[config.mk]
export PLATFORM = ihp-sg13g2
export DESIGN_NAME = serial_alu_sequencer
export DESIGN_NICKNAME = d
export VERILOG_FILES = /design/src/rtl/serial_alu_sequencer.sv
export SDC_FILE = /design/constraint.sdc
export NUM_CORES = 1
export LEC_CHECK = 0
export BUFFER_PORTS_ARGS = -buffer_cell sg13g2_buf_2
export CORE_UTILIZATION = 27
export DETAILED_ROUTE_END_ITERATION = 7
export PLACE_DENSITY = 0.45
export SLEW_MARGIN = 25
export SYNTH_ARGS = -nofsm -noshare
export SYNTH_HDL_FRONTEND = slang
export SYNTH_SLANG_ARGS = --single-unit
[constraint.sdc]
create_clock -name clk -period 3 [get_ports clk]
set_input_delay 0.15 -clock clk [delete_from_list [all_inputs] [get_ports clk]]
set_output_delay 0.15 -clock clk [all_outputs]
set_load 0.01 [all_outputs]
[src/rtl/serial_alu_sequencer.sv]
// Bit-serial ALU sequencer: walks a WIDTH-bit operation through a 1-bit ALU slice
// LSB-first, carrying between bits in a flip-flop, and reports result, zero, overflow, done.
module serial_alu_sequencer #(
  parameter int WIDTH = 32
) (
  input  logic             clk,
  input  logic             reset,
  input  logic             start,
  input  logic [2:0]       alu_op,
  input  logic [WIDTH-1:0] a,
  input  logic [WIDTH-1:0] b,
  output logic             busy,
  output logic             done,
  output logic [WIDTH-1:0] result,
  output logic             zero,
  output logic             overflow,
  output logic             invalid_op,
  output logic             slice_a,
  output logic             slice_b,
  output logic             slice_cin,
  output logic             slice_ainvert,
  output logic             slice_binvert,
  output logic             slice_less_xor,
  output logic             slice_op1,
  output logic             slice_op0,
  input  logic             slice_result,
  input  logic             slice_cout
);

  localparam int IW = (WIDTH > 1) ? $clog2(WIDTH) : 1;

  localparam logic [2:0] OP_AND = 3'b000;
  localparam logic [2:0] OP_OR  = 3'b001;
  localparam logic [2:0] OP_XOR = 3'b011;
  localparam logic [2:0] OP_SLT = 3'b111;

  typedef enum logic [1:0] {IDLE, RUN, SLT_FIX, DONE} state_t;

  state_t           state, next_state;
  logic [IW-1:0]    idx;
  logic [WIDTH-1:0] a_reg, b_reg;
  logic [2:0]       op_reg;
  logic             carry;
  logic [WIDTH-1:0] result_next;

  // 100/101 are the only invalid encodings; SUB and SLT (11x) need B inverted and carry-in 1.
  logic start_valid, start_sub, op_sub, op_arith, last_bit;
  assign start_valid = !(alu_op[2] && !alu_op[1]);
  assign start_sub   = alu_op[2] && alu_op[1];
  assign op_sub      = op_reg[2] && op_reg[1];
  assign op_arith    = (op_reg == 3'b010) || op_sub;
  assign last_bit    = (idx == IW'(WIDTH - 1));

  assign busy          = (state == RUN) || (state == SLT_FIX);
  assign done          = (state == DONE);
  assign slice_ainvert = 1'b0;
  assign slice_binvert = 1'b0;

  always_comb begin
    // NOTE: every output of this block gets a default first so no path can infer a latch.
    next_state     = state;
    result_next    = result;
    slice_a        = 1'b0;
    slice_b        = 1'b0;
    slice_cin      = 1'b0;
    slice_less_xor = 1'b0;
    slice_op1      = 1'b0;
    slice_op0      = 1'b0;
    case (state)
      IDLE: begin
        if (start) begin
          next_state = start_valid ? RUN : DONE;
          if (!start_valid) result_next = '0;
        end
      end
      RUN: begin
        slice_a   = a_reg[idx];
        slice_b   = b_reg[idx];
        slice_cin = (idx == '0) ? op_sub : carry;
        case (op_reg)
          OP_AND:  {slice_op1, slice_op0} = 2'b00;
          OP_OR:   {slice_op1, slice_op0} = 2'b01;
          OP_XOR: begin
            {slice_op1, slice_op0} = 2'b11;
            slice_less_xor         = 1'b1;
          end
          default: {slice_op1, slice_op0} = 2'b10;
        endcase
        result_next[idx] = slice_result;
        if (last_bit) next_state = (op_reg == OP_SLT) ? SLT_FIX : DONE;
      end
      SLT_FIX: begin
        result_next = {{(WIDTH-1){1'b0}}, result[WIDTH-1] ^ overflow};
        next_state  = DONE;
      end
      DONE:    next_state = IDLE;
      default: next_state = IDLE;
    endcase
  end

  // NOTE: sequential state uses non-blocking assignments so every register samples pre-edge values.
  always_ff @(posedge clk or posedge reset) begin
    if (reset) begin
      state      <= IDLE;
      idx        <= '0;
      a_reg      <= '0;
      b_reg      <= '0;
      op_reg     <= '0;
      carry      <= 1'b0;
      result     <= '0;
      zero       <= 1'b0;
      overflow   <= 1'b0;
      invalid_op <= 1'b0;
    end else begin
      state  <= next_state;
      result <= result_next;
      if (state == IDLE && start) begin
        a_reg      <= a;
        b_reg      <= start_sub ? ~b : b;
        op_reg     <= alu_op;
        idx        <= '0;
        carry      <= 1'b0;
        zero       <= 1'b0;
        overflow   <= 1'b0;
        invalid_op <= !start_valid;
      end
      if (state == RUN) begin
        carry <= slice_cout;
        idx   <= idx + 1'b1;
        if (last_bit) overflow <= op_arith && (slice_cin ^ slice_cout);
      end
      // Zero is taken from the value being written so it lines up with done.
      if (next_state == DONE) zero <= (result_next == '0);
    end
  end

endmodule
==> results of run 1 <==
## stage by stage
stage	utilization (%)	setup slack [ns]	hold slack, ns
after detailed placement	29.8	1.14	0.278
after CTS	31.8	0.868	0.0162
after floorplan	-	0.754	0.259
after global placement	29.8	1.16	0.275
after global routing	31.8	0.764	0.00472
final	31.8	0.938	0.0431
## power by group
group	total [mW]	switching, mW	internal, mW
Sequential	2.98	0.229	2.75
Clock	1.21	0.407	0.800
Combinational	1.75	0.930	0.822
Total	5.94	1.57	4.37
## kinds of logic (layout without fill, tap and decap cells)
kind of cell              Yosys count  after routing
AOI/OAI and AO/OA                 128            128
xor gates and xnor gates           35             35
buffers and inverters              83            224
DFF                               110            110
muxes                              54             54
other                               1              2
and+or+nand+nor                   168            168
## final cells by class
type / count / share of cell area (%)
tie cells: 2 / 0.118
multi-input cells: 385 / 36.8
inverters: 30 / 1.32
repair buffers: 175 / 12.0
flip-flops and latches: 110 / 43.7
clock buffers: 17 / 6.07
clock inverters: 2 / 0.0882
## critical path, cell delays in order (launching register included)
cell and delay [ns]:
dfrbpq_1 0.24, buf_2 0.22, buf_1 0.38, mux4_1 0.33, a22oi_1 0.12, nand4_1 0.12, and2_1 0.11, buf_2 0.09
## how the worst max path moves through the flow
stage | endpoint | slack, ns | cells after the start | startpoint
floorplan | a_reg[0]$_DFFE_PP0P_ | 0.75 | 1 | reset
finish | slice_a | 0.94 | 7 | idx[0]$_DFFE_PP0P_
global placement | zero$_DFFE_PP0P_ | 1.16 | 8 | idx[4]$_DFFE_PP0P_
detailed placement | zero$_DFFE_PP0P_ | 1.14 | 8 | idx[2]$_DFFE_PP0P_
global route | slice_a | 0.76 | 7 | idx[0]$_DFFE_PP0P_
CTS | slice_a | 0.87 | 7 | idx[0]$_DFFE_PP0P_
## layer usage
metal	vias to the layer above	wire, um
Metal1	2402	-
Metal4	2	231
Metal5	-	4
Metal2	2096	12300
Metal3	53	12300
## cells in the final DEF, fill, tap and decap left out
master,synthesis,routed
and2_1,16,16
mux2_1,38,38
or4_1,4,4
dfrbpq_1,110,110
mux4_1,16,16
tielo,1,2
nand3_1,13,13
buf_8,3,1
nor2_2,1,1
nor2_1,23,23
a21o_1,4,4
nor3_1,10,10
buf_2,12,115
nand2b_1,10,10
xor2_1,34,34
nor4_1,2,2
buf_16,0,16
nand2_1,56,56
or2_1,5,5
nor2b_2,1,1
xnor2_1,1,1
a21o_2,1,1
nand3b_1,8,8
and3_1,2,2
nor2b_1,4,4
a221oi_1,5,5
o21ai_1,68,68
a21oi_1,25,25
nand4_1,13,13
buf_1,32,60
a22oi_1,23,23
a21oi_2,2,2
inv_1,30,32
==> metrics.md, run 1 <==
| Metric | Value |
|---|---|
| Metal3 Track Usage GR | 11.0% |
| Total of cells resized after clock tree synthesis | 0 |
| Tightest slew margin relative to the limit | 79.8% |
| Part of the Yosys area used for sequential elements | 50.9% |
| Setup fix buffers added after clock tree synthesis | 0 |
| Setup tns final | 0 ns |
| Vias after detailed routing | 4553 |
| Worst voltage drop across the vdd grid | 5.78 mV |
| Total grt overflow | 0 |
| Tapcells inserted | 0 |
| Synthesis-to-finish area growth | 16.5% |
| Multiplexer area fraction after synthesis | 12.3% |
| Number of max-capacitance violations reported | 0 |
| Min Clock Period, post-route | 2.06 ns |
| DRC Markers | 0 |
| Final-report max-slew violation count | 0 |
| Compound-cell area share of the yosys netlist | 11.9% |
| Maximum fanout encountered on the critical timing path | 8 |
| RSZ-0062 raised after global routing | no |
| Clk root buf | buf_8 |
| Area enclosed by the die boundary | 54300 um2 |
| Fill count | 2588 |
| Failing checks | max-fanout violations |
| IO buf count | 114 |
| Commonest cells post-synth | 110 x dfrbpq_1, 68 x o21ai_1, 56 x nand2_1, 38 x mux2_1, 34 x xor2_1 |
| Number of distinct library cell variants in the gate-level netlist after synthesis | 33 |
| Final Net Count | 793 |
| Worst reg-to-reg path cell count | 8 |
| TritonCTS Buffers | 17 |
| Worst hold path depth | 2 |
| Actual transition at the worst max-transition pin | 0.507 ns |
| Clock-pin transition on the worst setup and hold timing paths | 0.03 ns |
| Dominant combinational cell family by area after synthesis | simple AND/OR/NAND/NOR gates |
| Worst hold-check path type | in2reg |
| Number of DRC violations after detailed-routing iteration 0 | 197 |
| Final worst path period share | 68.7% |
| DP HPWL | 20500 um |
| Final design area excluding fillers | 12300 um2 |
| Die boundary height | 233 um |
| Ratio of routed vias to standard cells | 6.31 |
| Area of the core | 38900 um2 |
| Antenna violations before repair | 0 |
| Worst Min Path Start | a[1] |
| Avg Cell Area, Syn | 18.3 um2 |
| Number of nets still failing antenna checks after routing | 0 |
| Type of destination of the critical path | output port |
| Metal4 usage | 0.00802% |
| Number of hold violations in the final report | 0 |
| Wire length of the first global-routing pass | 37200 um |
| Area leader, netlist | dfrbpq_1 |
| Overall Power | 5.94 mW |
| Startpoint of the lowest-slack register-to-register path | idx[2]$_DFFE_PP0P_ |
| Register-to-register path setup slack | 1.10 ns |
| Synth warn | 1 |
| Synthesized netlist cell count | 579 |
| Effective utilization at floorplan | 27.3% |
| Crit Reg-Reg Endpoint | zero$_DFFE_PP0P_ |
| Cts hold-fix bufs | 0 |
| Area fraction in and, or, nand and nor cells after synthesis | 13.9% |
| IO Count | 117 |
| Library cell with the highest instance count after synthesis | dfrbpq_1 |
| Fin cells | 721 |
| Xor/xnor share of the synthesized area | 4.79% |
| Final routed wire length divided by cell count | 34.5 um |
| Final setup viols | 0 |
| Total area of multi-input combinational cells | 4540 um2 |
| Fraction of layout instances using a drive strength above 1 | 19.0% |
| Maximum clock rate | 485 MHz |
| Clock tree from TritonCTS | built |
| Kind of launch point of the worst setup path | register |
| DR pass1 iterations | 4 |
| H-Tree Level Count | 4 |
| Top flip-flop cell by instance count after synthesis | dfrbpq_1 |
| Maximum clock skew at final layout | 0.00399 ns |
| Count of antenna diodes in the layout | 0 |
| Power density over cell area | 481 nW/um2 |
| Req. time, crit path | 2.85 ns |
| Overall fraction of global-route tracks in use | 6.14% |
| Via count of the first global-routing pass | 5037 |
| Placed Area | 11600 um2 |
| Cell Area, Synth | 10600 um2 |
| Post-synthesis register bit count | 110 |
| Outcome | complete, but fails checks |
| Cell Count Post-Placement | 702 |
| Bufs on Longest Clock Path | 2 |
| WP data arrival | 1.91 ns |
| Metal2 usage in global routing | 13.8% |
| Maximum number of pins on one net before global-route repair | 17 |
| Most Crowded Layer GR | Metal2 |
| Share of the synthesized area in the top cell type | 50.9% |
| Pins over their fanout limit | 1 |
| CTS sink count | 110 |
| End point of the most critical hold path | a_reg[1]$_DFFE_PP0P_ |
| GP Congestion | 0.536 |
| Clock network latency to the later pin of the worst-skew pair | 0.30 ns |
| Leading post-synthesis cells by cell area | dfrbpq_1 51%, mux2_1 6.5%, o21ai_1 5.8% |
| Total wire length | 24900 um |
| Leakage power figure | 1720 nW |
| Crit Path Category | reg2out |
| Combined flip-flop and latch cell area | 5390 um2 |
| Core Rows | 52 |
| Die width | 233 um |
(Power assumes the default switching activity.)
==> inputs of run 2 (changes only) <==
Settings changed: ABC_AREA set to 1, PLACE_DENSITY 0.45 to 0.44.
Clock period 3 ns to 1.9 ns, I/O delays scaled along.
==> run 2 against run 1 <==
  * The run still ends with max-fanout violations unresolved
  * Clock power rose by 60%
  * Critical path depth rose by 1
  * Wire length rose by 13%
  * Final area rose by 11%
  * Core utilization rose by 1.8 points
  * Highest routed layer is now Metal4
  * Sequential power rose by 39%
  * Worst setup slack got worse by 0.77 ns
==> metrics.md, run 2 <==
| Metric | Value |
|---|---|
| Library cell with the highest instance count after synthesis | nand2_1 |
| Most common library cell in the layout ignoring fill and taps | nand2_1 |
| Ratio of routed vias to standard cells | 5.80 |
| Share of the synthesized area in the top cell type | 48.1% |
| Kind of launch point of the worst setup path | register |
| Part of the Yosys area used for sequential elements | 48.1% |
| Setup tns final | 0 ns |
| Combinational Power Share | 28.5% |
| GP Congestion | 0.497 |
| Vias after detailed routing | 5369 |
| Leakage power figure | 1760 nW |
| Core Rows | 53 |
| Bufs on Longest Clock Path | 2 |
| Crit Path Category | reg2out |
| Actual transition at the worst max-transition pin | 0.330 ns |
| Worst voltage drop across the vdd grid | 18.7 mV |
| Min Clock Period, post-route | 1.73 ns |
| Placed Area | 12300 um2 |
| Req. time, crit path | 1.80 ns |
| Number of nets still failing antenna checks after routing | 0 |
| Post-synthesis register bit count | 110 |
| Maximum fanout encountered on the critical timing path | 8 |
| DP HPWL | 22600 um |
| Number of hold violations in the final report | 0 |
| Maximum clock rate | 579 MHz |
| Commonest cells post-synth | 143 x nand2_1, 110 x dfrbpq_1, 66 x inv_1, 59 x o21ai_1, 43 x a21oi_1 |
| CTS sink count | 110 |
| Final-report max-slew violation count | 0 |
| Multiplexer area fraction after synthesis | 5.19% |
| IO Count | 117 |
| Type of destination of the critical path | output port |
| Power spent charging and discharging nets | 2.48 mW |
| Total grt overflow | 0 |
| Number of DRC violations after detailed-routing iteration 0 | 230 |
| Metal2 wire length | 14000 um |
| IO buf count | 114 |
| Final design area excluding fillers | 13700 um2 |
| Overall Power | 8.52 mW |
| Clock tree from TritonCTS | built |
| Area of the core | 40700 um2 |
| TritonCTS Buffers | 17 |
| Final routed wire length divided by cell count | 30.4 um |
| Worst hold-check path type | in2reg |
| Antenna violations before repair | 0 |
| Clock-pin transition on the worst setup and hold timing paths | 0.03 ns |
| Tightest slew margin relative to the limit | 86.8% |
| Final setup viols | 0 |
| Leading cell types in the layout, fill and taps excluded | 142 x nand2_1, 121 x buf_2, 110 x dfrbpq_1 |
| Overall fraction of global-route tracks in use | 6.63% |
| Clock power share | 22.8% |
| Power Internal | 6.03 mW |
| Leading post-synthesis cells by cell area | dfrbpq_1 48%, nand2_1 9.3%, mux2_1 5.2% |
| Cell Area, Synth | 11200 um2 |
| Failing checks | max-fanout violations |
| Final Net Count | 997 |
| Maximum number of pins on one net before global-route repair | 17 |
| Effective utilization at floorplan | 27.5% |
| Compound-cell area share of the yosys netlist | 13.1% |
| Synth warn | 1 |
| Power density over cell area | 623 nW/um2 |
| Top flip-flop cell by instance count after synthesis | dfrbpq_1 |
| Die width | 239 um |
| Final worst path period share | 90.9% |
| Die boundary height | 239 um |
| DR pass1 iterations | 4 |
| Pins over their fanout limit | 1 |
| Number of distinct library cell variants in the gate-level netlist after synthesis | 32 |
| Area fraction in and, or, nand and nor cells after synthesis | 20.4% |
| Final hold slack | 0.0230 ns |
| Clk root buf | buf_8 |
| H-Tree Level Count | 4 |
| Tapcells inserted | 0 |
| Switching power share of the total | 29.1% |
| Synthesized netlist cell count | 719 |
| Number of max-capacitance violations reported | 0 |
| Clock network latency to the later pin of the worst-skew pair | 0.30 ns |
| WP data arrival | 1.63 ns |
| Maximum clock skew at final layout | 0.00633 ns |
| DRC Markers | 0 |
| Dominant combinational cell family by area after synthesis | simple AND/OR/NAND/NOR gates |
| Synthesis-to-finish area growth | 22.1% |
| Xor/xnor share of the synthesized area | 4.41% |
| Avg Cell Area, Syn | 15.6 um2 |
| Area leader, netlist | dfrbpq_1 |
| Area enclosed by the die boundary | 56900 um2 |
| Outcome | complete, but fails checks |
| Count of antenna diodes in the layout | 0 |
| Fraction of layout instances using a drive strength above 1 | 22.5% |
| Detailed-routed wire length on Metal3 | 13400 um |
| Via count of the first global-routing pass | 5806 |
| Metal4 layer wire length in the routed design | 747 um |
| Wire length of the first global-routing pass | 42100 um |
| Total wire length | 28100 um |
| Share of total power in sequential cells | 48.7% |
-- run 2: final timing paths --
check	start	endpoint	slack, ns	depth (start not counted)
min in group asynchronous	reset	a_reg[0]$_DFFE_PP0P_	0.21	3
hold / removal	b[18]	b_reg[18]$_DFFE_PP0P_	0.02	3
setup / recovery	idx[0]$_DFFE_PP0P_	slice_b	0.17	8
setup reg to reg	idx[3]$_DFFE_PP0P_	zero$_DFFE_PP0P_	0.30	13
hold reg to reg	b_reg[8]$_DFFE_PP0P_	b_reg[8]$_DFFE_PP0P_	0.29	2
max in group asynchronous	reset	result[16]$_DFF_PP0_	1.31	4
-- run 2: power by group through the flow --
stage | logic, mW | clock network [mW] | registers (mW)
after floorplan | 1.60 | 0 | 4.11
after detailed placement | 2.40 | 0 | 4.19
final | 2.43 | 1.94 | 4.15
after global routing | 2.74 | 2.06 | 4.21
after CTS | 2.47 | 1.98 | 4.16
after global placement | 2.43 | 0 | 4.19
-- run 2: stage by stage --
stage	cells	utilization, %	setup WS, ns
after floorplan	720	-	0.634
after global placement	866	30.1	0.301
after detailed placement	866	30.1	0.320
after CTS	924	33.6	0.0240
after global routing	925	33.6	-0.00281
final	925	33.6	0.172
-- run 2: cell families (layout without fill, tap and decap cells) --
kind of cell    Yosys count  after routing
compound gates          148            148
other cells               1              2
flops                   110            110
buf+inv                 118            323
simple gates            276            276
xor+xnor                 34             34
mux                      32             32
-- run 2: metal layers --
layer   vias to the layer above  part of all wire, %  GRT usage, %
Metal1                     2833                    -             -
Metal2                     2453                   50          15.8
Metal3                       83                   48          11.1
Metal4                        0                  2.7        0.0230
Metal5                        -                    0             0
-- run 2: what timing repair did --
action / 4_1_cts / 5_1_grt
setup endpoints to repair: 0 / 2
setup buffers: 0 / 1
resized for setup: 0 / 2
hold buffers: 39 / 0
hold endpoints to repair: 39 / 0
-- run 2: final cells by class --
type / count / area [um2]
Sequential cell: 110 / 5390
Clock inverter: 2 / 10.9
Multi-Input combinational cell: 490 / 4820
Fill cell: 2718 / 27000
Clock buffer: 17 / 749
Inverter: 74 / 434
Timing Repair Buffer: 230 / 2240
Tie cell: 2 / 14.5
-- run 2: worst max-delay path: stages, from the launching register on --
cell      delay, ns
dfrbpq_1       0.25
nand2_2        0.12
inv_1          0.18
buf_1          0.23
a22oi_1        0.12
a21oi_1        0.11
nor4_1         0.08
a21oi_1        0.13
buf_2          0.12
==> inputs of run 3 (changes only) <==
Settings changed: CORE_UTILIZATION 27 to 52, MAX_ROUTING_LAYER set to Metal4, PLACE_DENSITY 0.44 to 0.76.
==> run 3 against run 2 <==
  * The run still ends with max-fanout violations unresolved
  * Worst hold slack got worse by 0.0067 ns
  * Clock power about the same
  * Core utilization up 31 points
  * Combinational power fell by 2%
  * Cell count fell by 1.2%
  * Sequential cell count unchanged
  * Critical path depth rose by 6
  * Highest routed layer unchanged
==> metrics.md, run 3 (synthesized netlist as in run 2, its figures left out) <==
| Metric | Value |
|---|---|
| Failing checks | max-fanout violations |
| Power density over cell area | 622 nW/um2 |
| Wire length of the first global-routing pass | 40100 um |
| Core Rows | 38 |
| Worst hold-check path type | in2reg |
| Min Clock Period, post-route | 1.70 ns |
| Effective utilization at floorplan | 53.2% |
| Tapcells inserted | 0 |
| Ratio of routed vias to standard cells | 6.21 |
| Total wire length | 25600 um |
| Fraction of layout instances using a drive strength above 1 | 22.3% |
| Clock tree from TritonCTS | built |
| Type of destination of the critical path | register |
| Worst voltage drop across the vdd grid | 16.6 mV |
| Antenna violations before repair | 0 |
| Setup fix buffers added after clock tree synthesis | 0 |
| Leakage power figure | 563 nW |
| H-Tree Level Count | 4 |
| Die width | 182 um |
| Synthesis-to-finish area growth | 21.0% |
| GP Congestion | 0.677 |
| Placed Area | 12200 um2 |
| Overall fraction of global-route tracks in use | 14.6% |
| Maximum clock rate | 589 MHz |
| Leading cell types in the layout, fill and taps excluded | 143 x nand2_1, 117 x buf_2, 110 x dfrbpq_1 |
| Kind of launch point of the worst setup path | register |
| Area of the core | 21000 um2 |
| Count of antenna diodes in the layout | 0 |
| DR pass1 iterations | 5 |
| Final setup viols | 0 |
| Total area of multi-input combinational cells | 4820 um2 |
| Slowest stage delay, CP | 0.26 ns |
| Die boundary height | 182 um |
| DRC Markers | 0 |
| Maximum clock skew at final layout | 0.00943 ns |
| CTS sink count | 110 |
| Number of max-capacitance violations reported | 0 |
| Clock-pin transition on the worst setup and hold timing paths | 0.03 ns |
| Setup ws final | 0.203 ns |
| Cell chain of the critical path | buf_1, inv_1, nor2_2, buf_1, nand2_2, inv_1, a21o_1, nand2_1, nand2_1, nor2_1, nand2_1, nor2_2, nand2_2, nand2_2 |
| Bufs on Longest Clock Path | 2 |
| Clk root buf | buf_8 |
| Total grt overflow | 0 |
| Setup tns final | 0 ns |
| Outcome | complete, but fails checks |
| Fill count | 1050 |
| Most common library cell in the layout ignoring fill and taps | nand2_1 |
| Pins over their fanout limit | 1 |
| Final routed wire length divided by cell count | 28.0 um |
| IO Count | 117 |
| Req. time, crit path | 2.08 ns |
| Maximum fanout encountered on the critical timing path | 8 |
| Crit Path Category | reg2reg |
| Final design area excluding fillers | 13500 um2 |
| RSZ-0062 raised after global routing | no |
| Final-report max-slew violation count | 0 |
| Total of cells resized after clock tree synthesis | 0 |
| IO buf count | 114 |
| Cts hold-fix bufs | 35 |
| Number of DRC violations after detailed-routing iteration 0 | 329 |
| Clock network latency to the later pin of the worst-skew pair | 0.30 ns |
| Area enclosed by the die boundary | 33000 um2 |
| Standard cell with the maximum stage delay on the critical path | dfrbpq_1 |
| Vias after detailed routing | 5673 |
| Combined flip-flop and latch cell area | 5390 um2 |
| Final Net Count | 986 |
| Final worst path period share | 89.3% |
| Final Util | 64.4% |
| Setup Slack @ Placement | 0.311 ns |
| Actual transition at the worst max-transition pin | 0.369 ns |
| WP data arrival | 1.88 ns |
| Number of nets still failing antenna checks after routing | 0 |
| DP HPWL | 19700 um |
| Number of hold violations in the final report | 0 |
| TritonCTS Buffers | 17 |
| Overall Power | 8.43 mW |
| Maximum number of pins on one net before global-route repair | 17 |
| Via count of the first global-routing pass | 5850 |
| Tightest slew margin relative to the limit | 85.3% |
[run 3: changes by cell type in the layout (fill, tap and decap cells not counted), sizes merged]
cell / before / now
dlygate4sd3: 39 / 35
buf: 208 / 201
[run 3: layout make-up]
cell class / count / share of cell area, %
timing repair buffer: 219 / 15.7
clock buffer: 17 / 5.53
inverter: 74 / 3.20
multi-input combinational: 490 / 35.6
tie: 2 / 0.107
sequential: 110 / 39.8
clock inverter: 2 / 0.0804
[run 3: worst paths after layout]
kind | start | to | slack, ns | cells past startpoint
max in group asynchronous | reset | a_reg[1]$_DFFE_PP0P_ | 1.25 | 5
min in group asynchronous | reset | b_reg[21]$_DFFE_PP0P_ | 0.06 | 2
worst max-delay path | state[0]$_DFF_PP0_ | zero$_DFFE_PP0P_ | 0.20 | 14
worst max register to register | state[0]$_DFF_PP0_ | zero$_DFFE_PP0P_ | 0.20 | 14
worst min-delay path | a[13] | a_reg[13]$_DFFE_PP0P_ | 0.02 | 2
worst min register to register | carry$_DFFE_PP0P_ | carry$_DFFE_PP0P_ | 0.29 | 2
[run 3: routing by layer]
layer,global-route usage (%),vias up,wire (um)
Metal5,-,-,0
Metal4,0.788,0,1530
Metal3,15.8,221,11100
Metal2,26.8,2646,12900
Metal1,-,2806,-
[run 3: critical path: cells and delay by family, from the launching register on]
| kind | cells | cell delay [ns] |
|---|---|---|
| AOI/OAI and AO/OA | 1 | 0.13 |
| buffers and inverters | 4 | 0.53 |
| and+or+nand+nor | 9 | 0.64 |
| DFF | 1 | 0.26 |
[run 3: power by group]
group,switching [mW],internal [mW]
Clock,0.654,1.26
Combinational,1.49,0.884
Sequential,0.276,3.86
Total,2.42,6.00
[run 3: through the flow]
stage | hold WS (ns) | std cells
2_1_floorplan | 0.194 | 720
3_3_place_gp | 0.280 | 860
5_1_grt | 0.000947 | 914
3_5_place_dp | 0.283 | 860
4_1_cts | 0.00466 | 914
6_report | 0.0164 | 914
